$ cat src/rtl/cpu_pkg.sv
// Shared CPU definitions: register-file geometry, write-back entry format
// and the write-port source selector used by the write-back arbiter.
package cpu_pkg;

    localparam int REG_ADDR_W = 5;
    localparam int DATA_W     = 32;

    typedef struct packed {
        logic [REG_ADDR_W-1:0] rd;
        logic [DATA_W-1:0]     data;
    } wb_entry_t;

    // Which producer owns the register-file write port in a given cycle
    typedef enum logic [1:0] {
        SRC_NONE = 2'd0,
        SRC_MEM  = 2'd1,
        SRC_FIFO = 2'd2,
        SRC_ALU  = 2'd3
    } wb_src_t;

endpackage

$ cat src/rtl/wb_fifo.sv
// Write-back buffer for ALU results. Circular storage with wrap-around
// pointers and a separate occupancy count, so full and empty are never
// ambiguous. The stored entries are also presented in age order (index 0 is
// the oldest) together with a per-position valid mask, letting the arbiter
// scan them for register hazards and forwarding.
module wb_fifo
    import cpu_pkg::*;
#(
    parameter int DEPTH = 2,
    localparam int PTR_W = $clog2(DEPTH)
) (
    input  logic                  clk,
    input  logic                  reset,
    input  logic                  push,
    input  wb_entry_t             push_entry,
    input  logic                  pop,
    output logic                  full,
    output logic                  empty,
    output wb_entry_t             head,
    output wb_entry_t [DEPTH-1:0] entries,
    output logic [DEPTH-1:0]      valid
);

    wb_entry_t [DEPTH-1:0] store;
    logic [PTR_W-1:0]      wr_ptr;
    logic [PTR_W-1:0]      rd_ptr;
    logic [PTR_W:0]        count;
    logic                  do_push;
    logic                  do_pop;

    assign full    = (count == (PTR_W+1)'(DEPTH));
    assign empty   = (count == '0);
    assign do_push = push && !full;
    assign do_pop  = pop && !empty;
    assign head    = store[rd_ptr];

    // Storage, pointers and occupancy; a reset throws away everything buffered
    always_ff @(posedge clk or negedge reset) begin
        if (!reset) begin
            store  <= '0;
            wr_ptr <= '0;
            rd_ptr <= '0;
            count  <= '0;
        end else begin
            if (do_push) begin
                store[wr_ptr] <= push_entry;
                wr_ptr        <= wr_ptr + 1'b1;
            end
            if (do_pop) begin
                rd_ptr <= rd_ptr + 1'b1;
            end
            case ({do_push, do_pop})
                2'b10:   count <= count + 1'b1;
                2'b01:   count <= count - 1'b1;
                default: count <= count;
            endcase
        end
    end

    // Rotate the storage into age order so position k is the k-th oldest entry
    always_comb begin
        entries = '0;
        valid   = '0;
        for (int k = 0; k < DEPTH; k++) begin
            entries[k] = store[rd_ptr + PTR_W'(k)];
            valid[k]   = ((PTR_W+1)'(k) < count);
        end
    end

endmodule

$ cat src/rtl/wb_arbiter.sv
// Register-file write-back arbiter. Merges the ALU result channel and the
// load-result channel onto the single register write port. Loads win the
// port; ALU results wait in wb_fifo, or flow straight through when the
// buffer is empty and no load claims the port. Writes to r0 are accepted and
// dropped. A load whose destination is still waiting in the buffer is held
// off to keep write order, and a buffer that stays full for STARVE_LIMIT
// cycles steals one cycle from the load channel to drain.
// Optional build macro WB_FWD_EN adds a combinational forwarding lookup port.
module wb_arbiter
    import cpu_pkg::*;
#(
    parameter int FIFO_DEPTH   = 2,
    parameter int STARVE_LIMIT = 4
) (
    input  logic                  clk,
    input  logic                  reset,
    input  logic                  alu_valid,
    input  logic [REG_ADDR_W-1:0] alu_rd,
    input  logic [DATA_W-1:0]     alu_data,
    output logic                  alu_ready,
    input  logic                  mem_valid,
    input  logic [REG_ADDR_W-1:0] mem_rd,
    input  logic [DATA_W-1:0]     mem_data,
    output logic                  mem_ready,
    output logic [DATA_W-1:0]     busC,
    output logic [REG_ADDR_W-1:0] busCsel,
    output logic                  en
`ifdef WB_FWD_EN
    ,
    input  logic [REG_ADDR_W-1:0] fwd_sel,
    output logic                  fwd_hit,
    output logic [DATA_W-1:0]     fwd_data
`endif
);

    localparam int CNT_W = $clog2(STARVE_LIMIT + 1);
    localparam logic [CNT_W-1:0] STARVE_MAX = CNT_W'(STARVE_LIMIT);

    logic                       fifo_full;
    logic                       fifo_empty;
    wb_entry_t                  fifo_head;
    wb_entry_t [FIFO_DEPTH-1:0] fifo_entries;
    logic [FIFO_DEPTH-1:0]      fifo_valid;
    logic                       fifo_push;
    logic                       fifo_pop;
    wb_entry_t                  alu_entry;
    wb_entry_t                  sel_entry;
    wb_src_t                    src;
    logic [CNT_W-1:0]           starve_cnt;
    logic                       throttle;
    logic                       hazard;
    logic                       alu_fire;
    logic                       mem_fire;

    assign throttle       = (starve_cnt == STARVE_MAX);
    assign alu_ready      = !fifo_full;
    assign mem_ready      = !hazard && !throttle;
    assign alu_fire       = alu_valid && alu_ready;
    assign mem_fire       = mem_valid && mem_ready;
    assign alu_entry.rd   = alu_rd;
    assign alu_entry.data = alu_data;

    wb_fifo #(
        .DEPTH (FIFO_DEPTH)
    ) u_fifo (
        .clk        (clk),
        .reset      (reset),
        .push       (fifo_push),
        .push_entry (alu_entry),
        .pop        (fifo_pop),
        .full       (fifo_full),
        .empty      (fifo_empty),
        .head       (fifo_head),
        .entries    (fifo_entries),
        .valid      (fifo_valid)
    );

    // Hold off a load whose destination register still has a buffered ALU write
    always_comb begin
        hazard = 1'b0;
        for (int k = 0; k < FIFO_DEPTH; k++) begin
            if (fifo_valid[k] && (fifo_entries[k].rd == mem_rd) && (mem_rd != '0)) begin
                hazard = 1'b1;
            end
        end
    end

    // Pick this cycle's writer: load first, then the oldest buffered result,
    // then a fresh ALU result flowing through an empty buffer. A dropped r0
    // load leaves the port free, so the buffer may drain in that cycle.
    always_comb begin
        src       = SRC_NONE;
        sel_entry = '0;
        fifo_pop  = 1'b0;
        if (mem_fire && (mem_rd != '0)) begin
            src            = SRC_MEM;
            sel_entry.rd   = mem_rd;
            sel_entry.data = mem_data;
        end else if (!fifo_empty) begin
            src       = SRC_FIFO;
            sel_entry = fifo_head;
            fifo_pop  = 1'b1;
        end else if (alu_fire && (alu_rd != '0)) begin
            src       = SRC_ALU;
            sel_entry = alu_entry;
        end
        fifo_push = alu_fire && (alu_rd != '0) && (src != SRC_ALU);
    end

    // Registered write port; data and address keep their last values when idle
    always_ff @(posedge clk or negedge reset) begin
        if (!reset) begin
            en      <= 1'b0;
            busC    <= '0;
            busCsel <= '0;
        end else begin
            en <= (src != SRC_NONE);
            if (src != SRC_NONE) begin
                busC    <= sel_entry.data;
                busCsel <= sel_entry.rd;
            end
        end
    end

    // Count consecutive full-buffer cycles; clears when the buffer has room or after a throttle
    always_ff @(posedge clk or negedge reset) begin
        if (!reset) begin
            starve_cnt <= '0;
        end else if (!fifo_full || throttle) begin
            starve_cnt <= '0;
        end else begin
            starve_cnt <= starve_cnt + 1'b1;
        end
    end

`ifdef WB_FWD_EN
    // Forward the youngest pending value for fwd_sel: buffered entries beat the write port
    always_comb begin
        fwd_hit  = 1'b0;
        fwd_data = '0;
        if (fwd_sel != '0) begin
            if (en && (busCsel == fwd_sel)) begin
                fwd_hit  = 1'b1;
                fwd_data = busC;
            end
            for (int k = 0; k < FIFO_DEPTH; k++) begin
                if (fifo_valid[k] && (fifo_entries[k].rd == fwd_sel)) begin
                    fwd_hit  = 1'b1;
                    fwd_data = fifo_entries[k].data;
                end
            end
        end
    end
`endif

endmodule
$ cat config.mk
export PLATFORM = asap7
export DESIGN_NAME = wb_arbiter
export DESIGN_NICKNAME = d
export VERILOG_FILES = /design/src/rtl/cpu_pkg.sv /design/src/rtl/wb_fifo.sv /design/src/rtl/wb_arbiter.sv
export SDC_FILE = /design/constraint.sdc
export NUM_CORES = 1
export LEC_CHECK = 0
export BUFFER_PORTS_ARGS = -buffer_cell BUFx2_ASAP7_75t_R
export CORE_MARGIN = 1
export CORE_UTILIZATION = 52
export CORNER = WC
export DETAILED_ROUTE_END_ITERATION = 16
export GPL_TIMING_DRIVEN = 1
export PLACE_DENSITY = 0.73
export SYNTH_ARGS = -nofsm -noshare
export SYNTH_HDL_FRONTEND = slang
export SYNTH_SLANG_ARGS = --single-unit
$ cat constraint.sdc
# times in ps, capacitances in fF
create_clock -name clk -period 1295 [get_ports clk]
set_input_delay 194.25 -clock clk [delete_from_list [all_inputs] [get_ports clk]]
set_output_delay 194.25 -clock clk [all_outputs]
set_load 5 [all_outputs]
$ cat asap7_excerpts/config.mk
# Excerpt of asap7/config.mk
# The design's config.mk overrides what is set with ?=.
export DONT_USE_CELLS          = *x1p*_ASAP7* *xp*_ASAP7*
export DONT_USE_CELLS          += SDF* ICG*
export MIN_ROUTING_LAYER       ?= M2
export MIN_CLK_ROUTING_LAYER   ?= M4
export MAX_ROUTING_LAYER       ?= M7
$ cat asap7_excerpts/tech.lef
# Excerpt of asap7/lef/asap7_tech_1x_201209.lef
LAYER M2
  TYPE ROUTING ;
  DIRECTION HORIZONTAL ;
  WIDTH 0.018 ;
  PITCH 0.045 0.036 ;
END M2
LAYER M3
  TYPE ROUTING ;
  DIRECTION VERTICAL ;
  PITCH 0.036 ;
  WIDTH 0.018 ;
END M3
LAYER M4
  TYPE ROUTING ;
  DIRECTION HORIZONTAL ;
  PITCH 0.048 ;
  WIDTH 0.024 ;
END M4
LAYER M5
  TYPE ROUTING ;
  DIRECTION VERTICAL ;
  PITCH 0.048 ;
  WIDTH 0.024 ;
END M5
LAYER M6
  TYPE ROUTING ;
  DIRECTION HORIZONTAL ;
  PITCH 0.064 ;
  WIDTH 0.032 ;
END M6
LAYER M7
  TYPE ROUTING ;
  DIRECTION VERTICAL ;
  PITCH 0.064 ;
  WIDTH 0.032 ;
  TYPE ROUTING ;
  DIRECTION VERTICAL ;
END M7
# Excerpt of asap7/lef/asap7sc7p5t_28_R_1x_220121a.lef
SITE asap7sc7p5t
  CLASS CORE ;
  SIZE 0.054 BY 0.270 ;
END asap7sc7p5t
$ cat asap7_excerpts/setRC.tcl
# Excerpt of asap7/setRC.tcl
# kohm/um and fF/um, for estimates until the routed wires are extracted.
set_layer_rc -layer M2 -resistance 4.62311E-02 -capacitance 1.84542E-01
set_layer_rc -layer M3 -resistance 3.63251E-02 -capacitance 1.53955E-01
set_layer_rc -layer M4 -resistance 2.03083E-02 -capacitance 1.89434E-01
set_layer_rc -layer M5 -resistance 1.93005E-02 -capacitance 1.71593E-01
set_layer_rc -layer M6 -resistance 1.18619E-02 -capacitance 1.76146E-01
set_layer_rc -layer M7 -resistance 1.25311E-02 -capacitance 1.47030E-01
set_wire_rc -signal -resistance 3.23151E-02 -capacitance 1.73323E-01
set_wire_rc -clock -resistance 5.13971E-02 -capacitance 1.44549E-01
$ cat asap7_excerpts/cells.lib
/* Parts of the Liberty data used for synthesis and timing (excerpt, values as in the source). It
   holds, for a selection of cell families, the type with the most total area after synthesis of the
   first run. Some cells of the worst setup path after layout of the first run are included. Delay
   tables are given for some arcs of that path, cut to the rows and columns near its slews and
   loads. Of an arc's conditions, only those that set its delay on the path are kept. Further tables
   are examples, with their first few index points only. All files have the units and conditions of
   the first. Other cells, attributes and tables are omitted. */
/* asap7/lib/NLDM/asap7sc7p5t_AO_RVT_SS_nldm_211120.lib.gz */
library (asap7sc7p5t_AO_RVT_SS_nldm_211120) {
  delay_model : table_lookup;
  capacitive_load_unit (1,ff);
  leakage_power_unit : "1pW";
  time_unit : "1ps";
  voltage_unit : "1V";
  nom_temperature : 100;
  nom_voltage : 0.63;
  operating_conditions (PVT_0P63V_100C) {
    process : 1;
    temperature : 100;
    voltage : 0.63;
  }
  lu_table_template (delay_template_7x7_x1) {
    variable_1 : input_net_transition;
    variable_2 : total_output_net_capacitance;
  }
  cell (AO21x1_ASAP7_75t_R) {
    area : 0.08748;
    leakage_power () {
      value : 1595.57;
    }
    pin (Y) {
      direction : output;
      function : "(A1 * A2) + (B)";
      timing () {
        related_pin : "A1";
        timing_sense : positive_unate;
        timing_type : combinational;
        cell_fall (delay_template_7x7_x1) {
          index_1 ("40, 80");
          index_2 ("0.72, 1.44, 2.88");
          values ( \
            "39.9389, 44.5827, 52.5318", \
            "48.8057, 53.6596, 61.813" \
          );
        }
      }
    }
    pin (A1) {
      direction : input;
      capacitance : 0.514506;
    }
    pin (A2) {
      direction : input;
      capacitance : 0.528252;
    }
    pin (B) {
      direction : input;
      capacitance : 0.529141;
    }
  }
}
/* asap7/lib/NLDM/asap7sc7p5t_INVBUF_RVT_SS_nldm_220122.lib.gz */
library (asap7sc7p5t_INVBUF_RVT_SS_nldm_211120) {
  lu_table_template (delay_template_7x7_x1) {
    variable_1 : input_net_transition;
    variable_2 : total_output_net_capacitance;
  }
  cell (BUFx2_ASAP7_75t_R) {
    area : 0.0729;
    pin (Y) {
      direction : output;
      function : "A";
      timing () {
        related_pin : "A";
        timing_sense : positive_unate;
        timing_type : combinational;
        cell_fall (delay_template_7x7_x1) {
          index_1 ("10, 20");
          index_2 ("2.88, 5.76, 11.52");
          values ( \
            "33.9744, 41.8852, 56.3616", \
            "37.607, 45.5072, 60.0092" \
          );
        }
      }
    }
    pin (A) {
      direction : input;
      capacitance : 0.5065;
    }
  }
  cell (INVx2_ASAP7_75t_R) {
    area : 0.05832;
    pin (Y) {
      direction : output;
      function : "!A";
      timing () {
        related_pin : "A";
        timing_sense : negative_unate;
        timing_type : combinational;
        cell_fall (delay_template_7x7_x1) {
          index_1 ("40, 80, 160, 320");
          index_2 ("5.76, 11.52");
          values ( \
            "31.5101, 45.5291", \
            "43.3065, 60.842", \
            "59.2652, 84.1483", \
            "81.2322, 115.708" \
          );
        }
      }
    }
    pin (A) {
      direction : input;
      capacitance : 1.10936;
    }
  }
}
/* asap7/lib/NLDM/asap7sc7p5t_OA_RVT_SS_nldm_211120.lib.gz */
library (asap7sc7p5t_OA_RVT_SS_nldm_211120) {
  lu_table_template (delay_template_7x7_x1) {
    variable_1 : input_net_transition;
    variable_2 : total_output_net_capacitance;
  }
  cell (OA21x2_ASAP7_75t_R) {
    area : 0.10206;
    pin (Y) {
      direction : output;
      function : "(A1 * B) + (A2 * B)";
      timing () {
        related_pin : "A2";
        timing_sense : positive_unate;
        timing_type : combinational;
        cell_fall (delay_template_7x7_x1) {
          index_1 ("10, 20, 40");
          index_2 ("1.44, 2.88");
          values ( \
            "37.5115, 42.8057", \
            "40.2472, 45.5464", \
            "46.4492, 51.7218" \
          );
        }
      }
    }
    pin (A1) {
      direction : input;
      capacitance : 0.513005;
    }
    pin (A2) {
      direction : input;
      capacitance : 0.542924;
    }
    pin (B) {
      direction : input;
      capacitance : 0.531608;
    }
  }
  cell (OA22x2_ASAP7_75t_R) {
    area : 0.1458;
    leakage_power () {
      value : 2555.86;
    }
    pin (Y) {
      direction : output;
      function : "(A1 * B1) + (A1 * B2) + (A2 * B1) + (A2 * B2)";
    }
    pin (A1) {
      direction : input;
      capacitance : 0.505509;
    }
    pin (A2) {
      direction : input;
      capacitance : 0.543659;
    }
    pin (B1) {
      direction : input;
      capacitance : 0.46075;
    }
    pin (B2) {
      direction : input;
      capacitance : 0.51334;
    }
  }
}
/* asap7/lib/NLDM/asap7sc7p5t_SEQ_RVT_SS_nldm_220123.lib */
library (asap7sc7p5t_SEQ_RVT_SS_nldm_220123) {
  lu_table_template (delay_template_7x7) {
    variable_1 : input_net_transition;
    variable_2 : total_output_net_capacitance;
  }
  power_lut_template (passive_power_template_7x1) {
    variable_1 : input_transition_time;
  }
  cell (DFFASRHQNx1_ASAP7_75t_R) {
    area : 0.37908;
    leakage_power () {
      value : 4004.39;
    }
    pin (QN) {
      direction : output;
      function : "IQN";
      timing () {
        related_pin : "CLK";
        timing_sense : non_unate;
        timing_type : rising_edge;
        cell_rise (delay_template_7x7) {
          index_1 ("20, 40, 80");
          index_2 ("2.88, 5.76, 11.52, 23.04");
          values ( \
            "102.605, 124.919, 163.711, 237.961", \
            "109.524, 131.846, 170.7, 245.036", \
            "120.426, 142.748, 181.592, 255.913" \
          );
        }
      }
    }
    pin (CLK) {
      direction : input;
      capacitance : 0.433982;
      internal_power () {
        when : "(!D * !RESETN * !SETN * !QN)";
        rise_power (passive_power_template_7x1) {
          index_1 ("5, 10, 20");
          values ( \
            "0.212268, 0.210696, 0.208206" \
          );
        }
      }
    }
    pin (D) {
      direction : input;
      capacitance : 0.527811;
    }
    pin (RESETN) {
      direction : input;
      capacitance : 0.704025;
    }
    pin (SETN) {
      direction : input;
      capacitance : 1.02641;
    }
    ff (IQN,IQNN) {
      clear : "!SETN";
      clocked_on : "CLK";
      next_state : "!D";
      preset : "!RESETN";
    }
  }
}
/* asap7/lib/NLDM/asap7sc7p5t_SIMPLE_RVT_SS_nldm_211120.lib.gz */
library (asap7sc7p5t_SIMPLE_RVT_SS_nldm_211120) {
  lu_table_template (delay_template_7x7_x1) {
    variable_1 : input_net_transition;
    variable_2 : total_output_net_capacitance;
  }
  cell (AND4x1_ASAP7_75t_R) {
    area : 0.10206;
    pin (Y) {
      direction : output;
      function : "(A * B * C * D)";
      timing () {
        related_pin : "D";
        timing_sense : positive_unate;
        timing_type : combinational;
        cell_rise (delay_template_7x7_x1) {
          index_1 ("10, 20, 40");
          index_2 ("0.72, 1.44, 2.88");
          values ( \
            "44.5257, 51.027, 62.0362", \
            "46.4281, 52.9465, 63.9305", \
            "49.7909, 56.275, 67.2258" \
          );
        }
      }
    }
    pin (A) {
      direction : input;
      capacitance : 0.553061;
    }
    pin (B) {
      direction : input;
      capacitance : 0.510941;
    }
    pin (C) {
      direction : input;
      capacitance : 0.507309;
    }
    pin (D) {
      direction : input;
      capacitance : 0.526481;
    }
  }
  cell (NOR2x1_ASAP7_75t_R) {
    area : 0.08748;
    leakage_power () {
      value : 1352.53;
    }
    pin (Y) {
      direction : output;
      function : "(!A * !B)";
    }
    pin (A) {
      direction : input;
      capacitance : 0.940205;
    }
    pin (B) {
      direction : input;
      capacitance : 0.955654;
    }
  }
  cell (XOR2x2_ASAP7_75t_R) {
    area : 0.16038;
    pin (Y) {
      direction : output;
      function : "(A * !B) + (!A * B)";
      timing () {
        related_pin : "B";
        timing_sense : negative_unate;
        timing_type : combinational;
        when : "A";
        cell_rise (delay_template_7x7_x1) {
          index_1 ("20, 40");
          index_2 ("1.44, 2.88");
          values ( \
            "53.2917, 59.2748", \
            "59.9333, 65.8999" \
          );
        }
      }
    }
    pin (A) {
      direction : input;
      capacitance : 0.847255;
    }
    pin (B) {
      direction : input;
      capacitance : 0.901156;
    }
  }
}
## The excerpt's cells in the synthesized netlist of the first run

Cells by type:

| cell type | count | area (um^2) |
|---|---|---|
| DFFASRHQNx1 | 119 | 45.111 |
| AO21x1 | 86 | 7.523 |
| NOR2x1 | 76 | 6.648 |
| OA22x2 | 34 | 4.957 |
| OA21x2 | 39 | 3.980 |
| BUFx2 | 39 | 2.843 |
| XOR2x2 | 6 | 0.962 |
| AND4x1 | 3 | 0.306 |
| INVx2 | 3 | 0.175 |
| types not in the excerpt (19) | 289 | 24.815 |
| all cells | 694 | 97.322 |

## Slew, load and delay along the final worst setup path of the first run

Loads are pin plus wire capacitance. Wire resistance can move a delay away from a plain table lookup.

| start of the path | value |
|---|---|
| kind | flip-flop to output port |
| launch clock arrival | 120.2 ps |

Arc by arc:

| cell type | timing arc | transitions | input wire delay (ps) | slew at the input (ps) | output load (fF) | cell delay (ps) | arrival at the output (ps) |
|---|---|---|---|---|---|---|---|
| DFFASRHQNx1 | CLK->QN | rise->rise | 0.0 | 20.1 | 8.78 | 144.4 | 264.6 |
| INVx2 | A->Y | rise->fall | 1.9 | 147.7 | 6.56 | 59.9 | 326.3 |
| AO21x1 | A1->Y | fall->fall | 0.7 | 68.7 | 2.24 | 55.4 | 382.4 |
| XOR2x2 | B->Y | fall->rise | 0.3 | 31.8 | 0.59 | 53.7 | 436.4 |
| AND4x1 | D->Y | rise->rise | 0.0 | 14.2 | 0.53 | 43.6 | 480.0 |
| OA211x2 | C->Y | rise->rise | 0.0 | 20.0 | 1.60 | 43.6 | 523.7 |
| NOR2x1 | B->Y | rise->fall | 0.1 | 23.6 | 1.27 | 19.5 | 543.3 |
| OA21x2 | A2->Y | fall->fall | 0.1 | 24.6 | 0.68 | 38.9 | 582.3 |
| BUFx2 | A->Y | fall->fall | 0.1 | 13.9 | 5.13 | 41.3 | 623.6 |

| at the end point | value |
|---|---|
| arrival | 624.1 ps |
| data required time | 1100.8 ps |
| path slack | 476.6 ps |

==> results of run 1 <==
==> flip-flops by register name, indices dropped and copies added (netlist names) <==
signal	flops
u_fifo.store	74
busC	32
busCsel	5
starve_cnt	3
u_fifo.count	2
en	1
u_fifo.rd_ptr	1
u_fifo.wr_ptr	1
==> power groups by stage <==
stage | combinational, mW | sequential, mW | clock [mW]
6_report | 0.273 | 0.178 | 0.0900
5_1_grt | 0.286 | 0.180 | 0.0944
4_1_cts | 0.273 | 0.178 | 0.0910
3_5_place_dp | 0.272 | 0.179 | 0
3_3_place_gp | 0.268 | 0.179 | 0
2_1_floorplan | 0.238 | 0.173 | 0
==> worst max-delay path, delay by kind of cell (launching register included) <==
family | cells | cell delay (ps)
XOR/XNOR | 1 | 54
AO/OA/AOI/OAI | 3 | 138
flip-flops | 1 | 144
AND/OR/NAND/NOR | 2 | 63
buffers and inverters | 2 | 101
==> how the worst max path moves through the flow <==
stage | slack, ps | start | endpoint
final | 477 | u_fifo.rd_ptr | mem_ready
after global routing | 455 | u_fifo.rd_ptr | mem_ready
after CTS | 477 | u_fifo.rd_ptr | mem_ready
after detailed placement | 479 | mem_rd[1] | u_fifo.store[43]
after global placement | 497 | mem_rd[1] | u_fifo.store[45]
after floorplan | 633 | u_fifo.rd_ptr | mem_ready
==> through the flow <==
| stage | hold WS, ps | setup WS, ps | power [mW] | std cells | utilization, % |
|---|---|---|---|---|---|
| global placement | 83.94 | 496.5 | 0.4460 | 985 | 60.17 |
| detailed placement | 84.25 | 479.4 | 0.4508 | 985 | 60.17 |
| finish | 82.68 | 476.6 | 0.5411 | 1014 | 62.83 |
| CTS | 84.22 | 476.8 | 0.5419 | 1014 | 62.83 |
| global route | 87.02 | 455.2 | 0.5604 | 1014 | 62.83 |
| floorplan | 80.25 | 633.4 | 0.4107 | 812 | - |
==> placed cells by master (no fill, tap or decap) <==
master                   count
BUFx2_ASAP7_75t_R          129
DFFASRHQNx1_ASAP7_75t_R    119
TIEHIx1_ASAP7_75t_R        119
AO21x1_ASAP7_75t_R          86
INVx1_ASAP7_75t_R           82
NOR2x1_ASAP7_75t_R          76
AND2x2_ASAP7_75t_R          46
NAND2x1_ASAP7_75t_R         41
OA21x2_ASAP7_75t_R          39
AO32x1_ASAP7_75t_R          34
OA22x2_ASAP7_75t_R          34
OA211x2_ASAP7_75t_R         33
BUFx10_ASAP7_75t_R          17
AND3x1_ASAP7_75t_R          12
XOR2x2_ASAP7_75t_R           6
XNOR2x2_ASAP7_75t_R          5
BUFx8_ASAP7_75t_R            5
INVx2_ASAP7_75t_R            4
AND4x1_ASAP7_75t_R           3
AO221x1_ASAP7_75t_R          3
AOI22x1_ASAP7_75t_R          3
OR3x1_ASAP7_75t_R            2
OR5x1_ASAP7_75t_R            2
XNOR2x1_ASAP7_75t_R          2
NAND3x1_ASAP7_75t_R          2
OAI21x1_ASAP7_75t_R          2
INVx3_ASAP7_75t_R            2
BUFx5_ASAP7_75t_R            2
AOI21x1_ASAP7_75t_R          1
OR3x2_ASAP7_75t_R            1
BUFx4_ASAP7_75t_R            1
BUFx3_ASAP7_75t_R            1
==> layer usage <==
layer  vias up  wire, µm
M1        2654         -
M2        3955       724
M3         542      1047
M4          91       264
M5           0        86
M6           0         0
M7           -         0
==> cell type report <==
type                       instances  area, µm²
tap                              100      2.916
multi-input combinational        433      44.06
inverter                          86      3.820
tie                              119      5.205
timing repair buffer             128      9.433
clock inverter                     2     0.1458
clock buffer                      27      4.739
sequential                       119      45.11
fill                             967      68.28
==> kinds of logic after synthesis <==
| family | share of synthesized area [%] |
|---|---|
| buffers and inverters | 8.330 |
| AND/OR/NAND/NOR | 16.90 |
| other | 0.04494 |
| flip-flops | 46.35 |
| XOR/XNOR | 2.172 |
| AO/OA/AOI/OAI | 26.20 |
==> results.md, run 1 <==
STA:
- The worst path uses 63.20% of the clock period.
- Setup repair after global routing left no endpoint under its margin.
- The count of final hold-check violations came to 0.
- Measured against its own limit, the worst slew margin works out to 16.60%.
- Derived from the worst setup path, the maximum achievable clock frequency is 1222 MHz.
- Setup violations remaining at the end of the flow were counted as 0.
- The count of final max-slew check failures is 0.
- At the pin with the least slew margin, the transition time is 266.9 ps.
- The largest clock skew in the final design is 7.457 ps.
- Summed over all failing endpoints, the final setup total negative slack is 0 ps.
- Subtracting the final worst setup slack from the clock period gives 818.4 ps.

Synth:
- The sequential element share of the synthesized area is 46.35%.
- The async set-or-reset flop fraction in the synthesized netlist is 100.0%.
- The area share of the largest cell type after synthesis is 46.35%.
- The number of different library cells used by synthesis comes to 28.
- Sorting the synthesized cells by area gives the leading types as DFFASRHQNx1_ASAP7_75t_R 46%, AO21x1_ASAP7_75t_R 7.7%, NOR2x1_ASAP7_75t_R 6.8%, OA22x2_ASAP7_75t_R 5.1%, AND2x2_ASAP7_75t_R 4.1%.
- Counting every instance in the synthesized netlist gives 694.
- In this run, synthesis produced a sequential element count of 119.
- The most instantiated flip-flop cell in the synthesis netlist is DFFASRHQNx1_ASAP7_75t_R.
- The biggest area consumer among synthesized cells is DFFASRHQNx1_ASAP7_75t_R.
- The most frequent cell after synthesis is DFFASRHQNx1_ASAP7_75t_R.
- In this run the cell area of the synthesized design comes to 97.32 µm².
- Counting instances in the post-synthesis netlist gives the leading cell types as 119 x DFFASRHQNx1_ASAP7_75t_R, 86 x AO21x1_ASAP7_75t_R, 83 x INVx1_ASAP7_75t_R.
- For this run, the number of Yosys warnings is 1.
- The mean post-synth cell area is 0.1402 µm².

Global routing:
- In this run the most used layer during global routing was M2.
- The wire length of the first global-routing pass is 3.409 mm.
- In the global route stage, M4 resource usage came out at 2.982%.
- Entering global routing, the biggest net connects 81 pins.
- The M3 demand-to-capacity share in global routing is 21.31%.
- In the global route stage, M2 resource usage came out at 24.43%.
- Global routing consumed, over all layers together, 10.65% of the routing resources.
- The total grt overflow is 0.
- The via count of the first global-routing pass is 6,932.

Layout:
- The share of cells above drive strength 1 is 35.56%.
- Once layout is done, the placed cells without fillers occupy 115.4 µm².
- The area added between synthesis and finish is 18.61%.
- At the end of the flow, the number of nets in the layout was 982.
- The antenna cell count is 0.

Die:
- The number of primary I/O pins is 118.
- The die covers 245.9 µm².
- The initial core utilization is 52.98%.
- The floorplan has 50 rows.
- The height of the die is 15.68 µm.
- The core area is 183.7 µm².
- The horizontal die dimension is 15.68 µm.

Power and ir drop:
- Sequential cells burn 32.9% of the power.
- Net switching is 37.13% of the power.
- The share of power burned in combinational logic is 50.4%.
- For this design the ratio of total power to cell area is 4688 nW/µm².
- The internal portion of the total power is 339.2 µW.
- The worst-case vdd ir drop is 0.001502 V.
- The clock share of power is 16.6%.
- The power dissipated by switching net loads is 200.9 µW.
- The leakage power of the design is 1022 nW.

Placement:
- The quantity of I/O buffers inserted on ports is 117.
- The wire-length estimate of the detail-placed layout is 1.388 mm.
- After detailed placement, the total cell area comes to 110.5 µm².
- The final weighted congestion in routability-driven placement is 0.5758.

Critical path:
- Measured in cells, the most critical reg-to-reg path has a length of 9.
- The worst register-to-register path has a setup slack of 588 ps.
- The data arrival time of the critical path is 624 ps.
- The critical path launch point type is a flop.
- For the worst setup path, the data required time is 1101 ps.
- The largest stage delay on the critical path is 144 ps.
- In this run the critical register-to-register path is launched from starve_cnt[0].
- The endpoint identified for the worst register-to-register timing path is u_fifo.store[43].
- The critical path goes through INVx2, AO21x1, XOR2x2, AND4x1, OA211x2, NOR2x1, OA21x2, BUFx2.
- The maximum net fanout on the critical path is 13.
- STA classifies the critical path endpoint as an output pin.
- The classification of the worst setup path is flop to output pin.
- The slowest stage of the critical path is the DFFASRHQNx1_ASAP7_75t_R cell.

Min path:
- The number of stages on the worst hold path is 1.
- The hold-critical path endpoint is busCsel[3].
- The origin of the worst min-delay path is busCsel[3].
- The type of the worst min-delay path is flop to flop.

CTS:
- The number of buffers on the longest clock path is 2.
- The H-tree generated during clock tree synthesis spans 4 levels.
- Clock-pin slew was measured on the worst setup and hold paths at 20 ps.
- The clock tree from TritonCTS is built.
- Post-CTS repair changed the size of 0 cells.
- Counting every sink on the clock net gives 119.
- The tree is rooted in a BUFx4_ASAP7_75t_R.
- Hold repair after CTS inserted 0 buffers.
- The clock reaches the later pin of the worst-skew pair after 121 ps.
- Buffers added to address setup during post-CTS repair amount to 0.
- The number of clock buffers inserted by TritonCTS is 17.

Drt:
- For this block, the routed nets add up to 2.123 mm of wire.
- The routed via count divided by cell count is 7.142.
- The final antenna-violating net count is 0.
- The iteration-0 DRC count of the detailed router is 204.
- The via count is 7,242.
- The first-pass detailed-route iteration total is 4.
- For this run, design rule violations remaining after detail routing come to 0.
- Dividing the detail-routed wire length by the instance count gives 2.094 µm.

Run status:
- The run finished with clean final reports.

Flow run:
- Max-cap violations in this run came to 0.
Note: power is estimated with default switching activity, not from simulation.
==> inputs of run 2 (changes only) <==
==> constraint.sdc (replaced) <==
# times in ps, capacitances in fF
create_clock -name clk -period 770 [get_ports clk]
set_input_delay 115.5 -clock clk [delete_from_list [all_inputs] [get_ports clk]]
set_output_delay 115.5 -clock clk [all_outputs]
set_load 5 [all_outputs]
==> run 2 against run 1 <==
Effect of this change: clock power up 70%; wire length grew 0.14%; cell count rose by 0.79%; global-route usage increased by 0.14 points; count of clock-buffer cells in the layout shrank 5; flip-flop and latch count unchanged; combinational power grew 69%; sequential power grew 68%.
==> results.md, run 2 (same netlist as run 1, synthesis figures left out) <==
Critical path:
- The maximum net fanout on the critical path is 13 (unchanged).
- The type of element capturing the critical path is an output pin.
- The data arrival time of the critical path is 618 ps (-6 ps).
- By startpoint and endpoint, the worst setup path is classified as flop to output pin.
- The worst-case register-to-register setup slack is 106 ps (-481 ps).
- The number of cells traversed by the worst register-to-register path came to 9 (unchanged).
- The endpoint required time on the critical path is 655 ps (-446 ps).
- The worst setup path is launched from a flop.
- On the critical path, the stage with the largest delay is an instance of DFFASRHQNx1_ASAP7_75t_R.
- The signal on the critical path passes through INVx2, AO21x1, XOR2x2, AND4x1, AND3x1, NOR2x1, OA21x2, BUFx2.
- The largest stage delay on the critical path is 139 ps (-5 ps).

Layout:
- More flip-flops sit in one register than any other, and that register is u_fifo.store.
- The final cell count without fillers is 1,022 (+0.79%).
- The largest registers in the layout are u_fifo.store (74), busC (32), busCsel (5).
- The flip-flop count of the largest register after layout is 74 (unchanged).
- The area added between synthesis and finish is 19.24%.
- The share of cells above drive strength 1 was 36.12% (+0.56 points).
- The number of nets in the finished design is 987 (+0.51%).
- In the layout the commonest cells are 128 x BUFx2_ASAP7_75t_R, 119 x DFFASRHQNx1_ASAP7_75t_R, 119 x TIEHIx1_ASAP7_75t_R, 86 x AO21x1_ASAP7_75t_R, 82 x INVx1_ASAP7_75t_R.
- Leaving out fill and tap cells, the most frequent cell in the layout is BUFx2_ASAP7_75t_R.
- The antenna cell count is 0 (unchanged).

Die:
- The initial core utilization came to 52.98% (unchanged).
- The core area is 183.7 µm² (unchanged).
- The number of primary I/O pins is 118 (unchanged).
- The floorplan die area is 245.9 µm² (unchanged).
- The height of the die is 15.68 µm (unchanged).
- The horizontal die dimension is 15.68 µm (unchanged).
- The floorplan row count is 50 (unchanged).

CTS:
- The number of buffers added for setup after CTS is 0 (unchanged).
- The number of buffers on the longest clock path came to 2 (unchanged).
- The clock latency reported for the late side of the worst-skew pair is 122 ps (about the same).
- The post-cts resize count is 0 (unchanged).
- The number of buffers added to fix hold violations after cts came to 0 (unchanged).
- The number of clock sinks is 119 (unchanged).
- The number of clock buffers inserted by TritonCTS is 17 (unchanged).
- The clock transition at the register clock pins on the worst setup and hold paths after CTS is 21 ps (about the same).
- The number of levels in the clock H-tree is 4 (unchanged).
- The master cell of the clock root buffer is BUFx4_ASAP7_75t_R.
- The clock tree from TritonCTS is built.

Placement:
- The number of placed instances with taps included was 990 (+0.51%).
- The quantity of I/O buffers inserted on ports was 117 (unchanged).
- The pre-CTS setup slack was 120.0 ps (-359.4 ps).
- The final weighted congestion in routability-driven placement came to 0.5709 (-0.85%).
- The detailed placement HPWL is 1.464 mm (+5.5%).

Power and ir drop:
- The power per cell area is 7874 nW/µm² (+68%).
- The post-layout total power is 913.7 µW (+69%).
- The leakage power of the design is 1034 nW (+1.1%).
- The worst-case vdd ir drop is 0.002858 V (+90%).

Drt:
- The M2 routed wirelength after detailed routing came to 750 µm (+3.6%).
- The wire length per cell is 2.080 µm (-0.64%).
- After detailed routing, no signal wire sits above M5.
- The via count is 7,156 (-1.2%).
- The routed wire length is 2.126 mm (+0.14%).
- The M4 layer wire length in the routed design came to 228 µm (-14%).
- The number of remaining DRC errors is 0 (unchanged).
- The final antenna-violating net count was 0 (unchanged).
- The iteration-0 DRC count of the detailed router is 149 (-27%).
- The first-pass detailed-route iteration total was 4 (unchanged).
- The routed via count divided by cell count is 7.002 (-2.0%).
- The wire length on M3 is 1.070 mm (+2.2%).

STA:
- Setup repair after global routing left no endpoint under its margin.
- The final count of negative-setup-slack endpoints is 0 (unchanged).
- The setup TNS came to 0 ps (unchanged).
- The final worst-path setup slack came to 36.38 ps (-440.2 ps).
- The transition at the pin with the smallest max-transition slack is 229.7 ps (-37.13 ps).
- The final clock period utilization by the worst path is 95.28%.
- Static timing analysis puts the maximum clock frequency at 1363 MHz.
- The count of final hold-check violations is 0 (unchanged).
- The post-route minimum period is 733.6 ps.
- The count of final max-slew check failures is 0 (unchanged).
- The largest clock skew in the final design is 7.802 ps (+0.3445 ps).
- The worst slew margin relative to its limit is 28.21% (+12 points).

Run status:
- The run finished with clean final reports.

Global routing:
- The wire length of the first global-routing pass is 3.427 mm (+0.53%).
- The overall fraction of global-route tracks in use is 10.79% (+0.14 points).
- The pin count of the biggest net entering global routing is 71 (-12%).
- The via count of the first global-routing pass is 6,932 (unchanged).
- The total grt overflow was 0 (unchanged).

Flow run:
- The number of max-cap violations is 0 (unchanged).

Min path:
- The path class of the tightest hold or removal check is primary input to asynchronous set/reset pin.
[run 2: worst max-delay path, delay by kind of cell, from the launching register on]
kind                   cells  cell delay [ps]
buffers and inverters      2               96
flip-flops                 1              139
AO/OA/AOI/OAI              2               89
AND/OR/NAND/NOR            3              120
XOR/XNOR                   1               51
[run 2: path summary, 6_finish.rpt]
kind / start / to
max reg2reg: u_fifo.rd_ptr / busC[14]
min in group clk: alu_data[17] / u_fifo.store[17]
max: u_fifo.rd_ptr / mem_ready
min: reset / busC[18]
min reg2reg: busCsel[4] / busCsel[4]
max in group asynchronous: reset / u_fifo.store[2]
[run 2: layout make-up]
| cell class | count | area, µm² |
|---|---|---|
| fill | 1017 | 67.67 |
| sequential | 119 | 45.11 |
| multi-input combinational | 433 | 44.06 |
| timing repair buffer | 133 | 9.900 |
| tie | 119 | 5.205 |
| clock buffer | 22 | 4.228 |
| inverter | 86 | 3.820 |
| tap | 100 | 2.916 |
| clock inverter | 10 | 0.8019 |
[run 2: power breakdown]
part           switching, mW  leakage (nW)  internal, mW  total [mW]
registers             0.0500           282         0.248       0.299
clock network         0.0603          98.9        0.0931       0.153
logic                  0.236           653         0.225       0.462
total                  0.346          1030         0.567       0.914
[run 2: per-layer routing]
metal / global-route usage [%] / vias to the layer above
M3: 22.26 / 494
M2: 24.23 / 3918
M5: 3.167 / 0
M7: 0 / -
M6: 0 / 0
M4: 3.127 / 78
M1: - / 2666
[run 2: stage by stage]
stage                     utilization (%)  area (µm²)  hold slack [ps]
final                               63.17       116.0            9.929
after global routing                63.17       116.0            8.198
after CTS                           63.17       116.0            15.40
after detailed placement            60.43       111.0            84.95
after global placement              60.43       111.0            84.53
after floorplan                         -       102.5            80.25
==> inputs of run 3 (changes only) <==
--- a/config.mk
+++ b/config.mk
@@ -9,9 +9,10 @@
 export CORE_MARGIN = 1
 export CORE_UTILIZATION = 52
 export CORNER = WC
+export CTS_CLUSTER_SIZE = 14
 export DETAILED_ROUTE_END_ITERATION = 16
 export GPL_TIMING_DRIVEN = 1
-export PLACE_DENSITY = 0.73
+export PLACE_DENSITY = 0.76
 export SYNTH_ARGS = -nofsm -noshare
 export SYNTH_HDL_FRONTEND = slang
 export SYNTH_SLANG_ARGS = --single-unit
==> constraint.sdc (replaced) <==
# times in ps, capacitances in fF
create_clock -name clk -period 597 [get_ports clk]
set_input_delay 89.55 -clock clk [delete_from_list [all_inputs] [get_ports clk]]
set_output_delay 89.55 -clock clk [all_outputs]
set_load 5 [all_outputs]
==> run 3 against run 2 <==
Effect of this change: the run now ends with negative setup slack unresolved; sequential share of layout area is 1.4 points lower; global-route usage is 0.081 points lower; critical path depth is 1 higher; die area stayed put; clock power is 33% higher; power is 31% higher; hold slack worse by 3.2 ps; clock skew hardly changed; register-to-register slack worse by 100 ps; highest routed layer unchanged; final area is 3.7% higher; wire length is 1.1% higher.
==> results.md, run 3 (same netlist as run 1, synthesis figures left out) <==
Run status:
- The run finished, with violations left.
- The final reports fail on negative setup slack.

Layout:
- The share of cells above drive strength 1 came to 39.34% (+3.2 points).
- Ranked by flip-flop count, first place goes to u_fifo.store.
- The number of nets in the finished design is 1,036 (+5.0%).
- The final cell count without fillers came to 1,071 (+4.8%).
- The area of all placed cells without fillers is 120.3 µm² (+3.7%).
- The flip-flop count of the largest register after layout is 74 (unchanged).
- Compared with the post-synthesis result, the final layout area differs by 23.65%.
- In the layout the commonest cells are 170 x BUFx2_ASAP7_75t_R, 119 x DFFASRHQNx1_ASAP7_75t_R, 119 x TIEHIx1_ASAP7_75t_R, 86 x AO21x1_ASAP7_75t_R, 82 x INVx1_ASAP7_75t_R.
- The largest registers in the layout are u_fifo.store (74), busC (32), busCsel (5).
- The most common cell after layout, fill and taps aside is BUFx2_ASAP7_75t_R.
- The antenna cell count is 0 (unchanged).

Global routing:
- The wire length of the first global-routing pass is 3.396 mm (-0.90%).
- The via count of the first global-routing pass is 6,838 (-1.4%).
- The overall fraction of global-route tracks in use is 10.71% (-0.081 points).
- The pin count of the biggest net entering global routing is 78 (+9.9%).
- The total grt overflow is 0 (unchanged).

Die:
- The horizontal die dimension is 15.68 µm (unchanged).
- The floorplan row count is 50 (unchanged).
- The initial core utilization is 52.98% (unchanged).
- The number of primary I/O pins is 118 (unchanged).
- The floorplan die area is 245.9 µm² (unchanged).
- The height of the die is 15.68 µm (unchanged).
- The core area is 183.7 µm² (unchanged).

CTS:
- The number of clock sinks is 119 (unchanged).
- The clock latency reported for the late side of the worst-skew pair is 123 ps (about the same).
- The number of buffers on the longest clock path came to 2 (unchanged).
- The master cell of the clock root buffer is BUFx4_ASAP7_75t_R.
- The number of clock buffers inserted by TritonCTS came to 17 (unchanged).
- The clock transition at the register clock pins on the worst setup and hold paths after CTS is 21 ps (about the same).
- The clock tree from TritonCTS is built.
- The number of levels in the clock H-tree was 4 (unchanged).

Critical path:
- The launch point of the worst reg-to-reg path is u_fifo.rd_ptr.
- The end of the worst register-to-register path is busCsel[4].
- The worst-case register-to-register setup slack is 5 ps (-102 ps).
- STA classifies the critical path startpoint as a flop.
- The data arrival time of the critical path is 567 ps (-51 ps).
- The endpoint required time on the critical path came to 507 ps (-147 ps).
- The maximum net fanout on the critical path is 6 (-7).
- The type of element capturing the critical path is an output pin.
- The worst setup path is of the flop to output pin kind.
- The number of cells traversed by the worst register-to-register path came to 12 (+3).

Power and ir drop:
- The post-layout total power was 1.199 mW (+31%).
- The leakage power of the design is 1105 nW (+6.9%).
- The worst-case vdd ir drop is 0.003703 V (+30%).
- The power per cell area came to 9965 nW/µm² (+27%).

Drt:
- The routed via count divided by cell count is 6.999 (about the same).
- The wire length per cell is 2.007 µm (-3.5%).
- The final antenna-violating net count is 0 (unchanged).
- The via count is 7,496 (+4.8%).
- The iteration-0 DRC count of the detailed router is 183 (+23%).
- The routed wire length is 2.150 mm (+1.1%).
- The first-pass detailed-route iteration total is 3 (-1).
- The number of remaining DRC errors is 0 (unchanged).

STA:
- The post-route minimum period is 656.5 ps.
- The transition at the pin with the smallest max-transition slack came to 255.4 ps (+25.71 ps).
- In the finished design, the share of the clock period the worst path needs comes to 110.0%.
- The final worst-path setup slack is -59.54 ps (-95.92 ps).
- The final count of negative-setup-slack endpoints is 1 (+1).
- The setup TNS is -59.54 ps (-59.54 ps).
- The count of final hold-check violations is 0 (unchanged).
- The maximum frequency from static timing analysis is 1523 MHz.
- The worst slew margin relative to its limit is 20.17% (-8.0 points).
- The largest clock skew in the final design is 7.753 ps (-0.04934 ps).
- Setup repair after global routing could not meet its margin everywhere.
- The count of final max-slew check failures came to 0 (unchanged).

Min path:
- The type of the worst min-delay path is primary input to flop.
- The number of stages on the worst hold path is 2.
- In this run the most critical hold path is launched from alu_data[5].
- The path with the worst hold slack has its endpoint at u_fifo.store[42].

Placement:
- The final weighted congestion in routability-driven placement came to 0.5510 (-3.5%).
- The placed standard-cell area is 112.3 µm² (+1.2%).
- The pre-CTS setup slack is 9.189 ps (-110.8 ps).
- The quantity of I/O buffers inserted on ports is 117 (unchanged).
- The detailed placement HPWL is 1.443 mm (-1.4%).
- The number of placed instances with taps included is 1,003 (+1.3%).

Flow run:
- The number of max-cap violations is 0 (unchanged).
[run 3: final cells by class]
cell class,instances,area (µm²)
tap,100,2.916
timing repair buffer,182,14.01
fill,995,63.36
sequential,119,45.11
tie,119,5.205
clock inverter,9,0.7582
clock buffer,23,4.403
multi-input combinational,433,44.12
inverter,86,3.820
[run 3: per-stage QoR]
stage | utilization (%) | hold slack, ps
after floorplan | - | 61.30
after global placement | 61.13 | 84.02
after detailed placement | 61.13 | 85.15
after CTS | 64.80 | 0.02362
after global routing | 65.51 | 0.2255
final | 65.51 | 6.724
[run 3: routing by layer]
metal	share of wire, %	vias to the layer above	track usage, %	wire length (µm)
M5	3.6	0	3.300	78
M4	12	79	3.046	266
M2	35	4108	25.39	763
M6	0	0	0	0
M1	-	2766	-	-
M7	0	-	0	0
M3	48	543	20.91	1042
[run 3: worst max path at each step]
| stage | start | end | cells after the start | slack (ps) |
|---|---|---|---|---|
| after floorplan | u_fifo.rd_ptr | mem_ready | 9 | 40 |
| after global placement | u_fifo.rd_ptr | u_fifo.count[0] | 9 | 15 |
| after detailed placement | u_fifo.rd_ptr | u_fifo.count[0] | 9 | 9 |
| after CTS | u_fifo.rd_ptr | mem_ready | 9 | -61 |
| after global routing | u_fifo.rd_ptr | mem_ready | 9 | -76 |
| final | u_fifo.rd_ptr | mem_ready | 9 | -60 |
[run 3: where the power goes]
part	leakage, nW	switching, mW	internal (mW)	total (mW)
combinational	722	0.313	0.304	0.617
clock	102	0.0786	0.124	0.203
sequential	282	0.0582	0.320	0.379
[run 3: critical path, cell delays in order (launching register included)]
cell,delay [ps]
DFFASRHQNx1_ASAP7_75t_R,101
BUFx6f_ASAP7_75t_R,40
AND2x4_ASAP7_75t_R,29
AO21x1_ASAP7_75t_R,40
XOR2x2_ASAP7_75t_R,52
AND4x1_ASAP7_75t_R,45
OA211x2_ASAP7_75t_R,44
NOR2x1_ASAP7_75t_R,20
OA21x2_ASAP7_75t_R,41
BUFx6f_ASAP7_75t_R,30
[run 3: what timing repair did]
| action | CTS | global route |
|---|---|---|
| hold buffers | 15 | 15 |
| endpoints found under the hold margin | 20 | 26 |
| gates cloned | 1 | 0 |
| gates resized for setup | 4 | 1 |
| pin swaps | 3 | 2 |
| setup buffers | 3 | 2 |
| endpoints found under the setup margin | 1 | 1 |
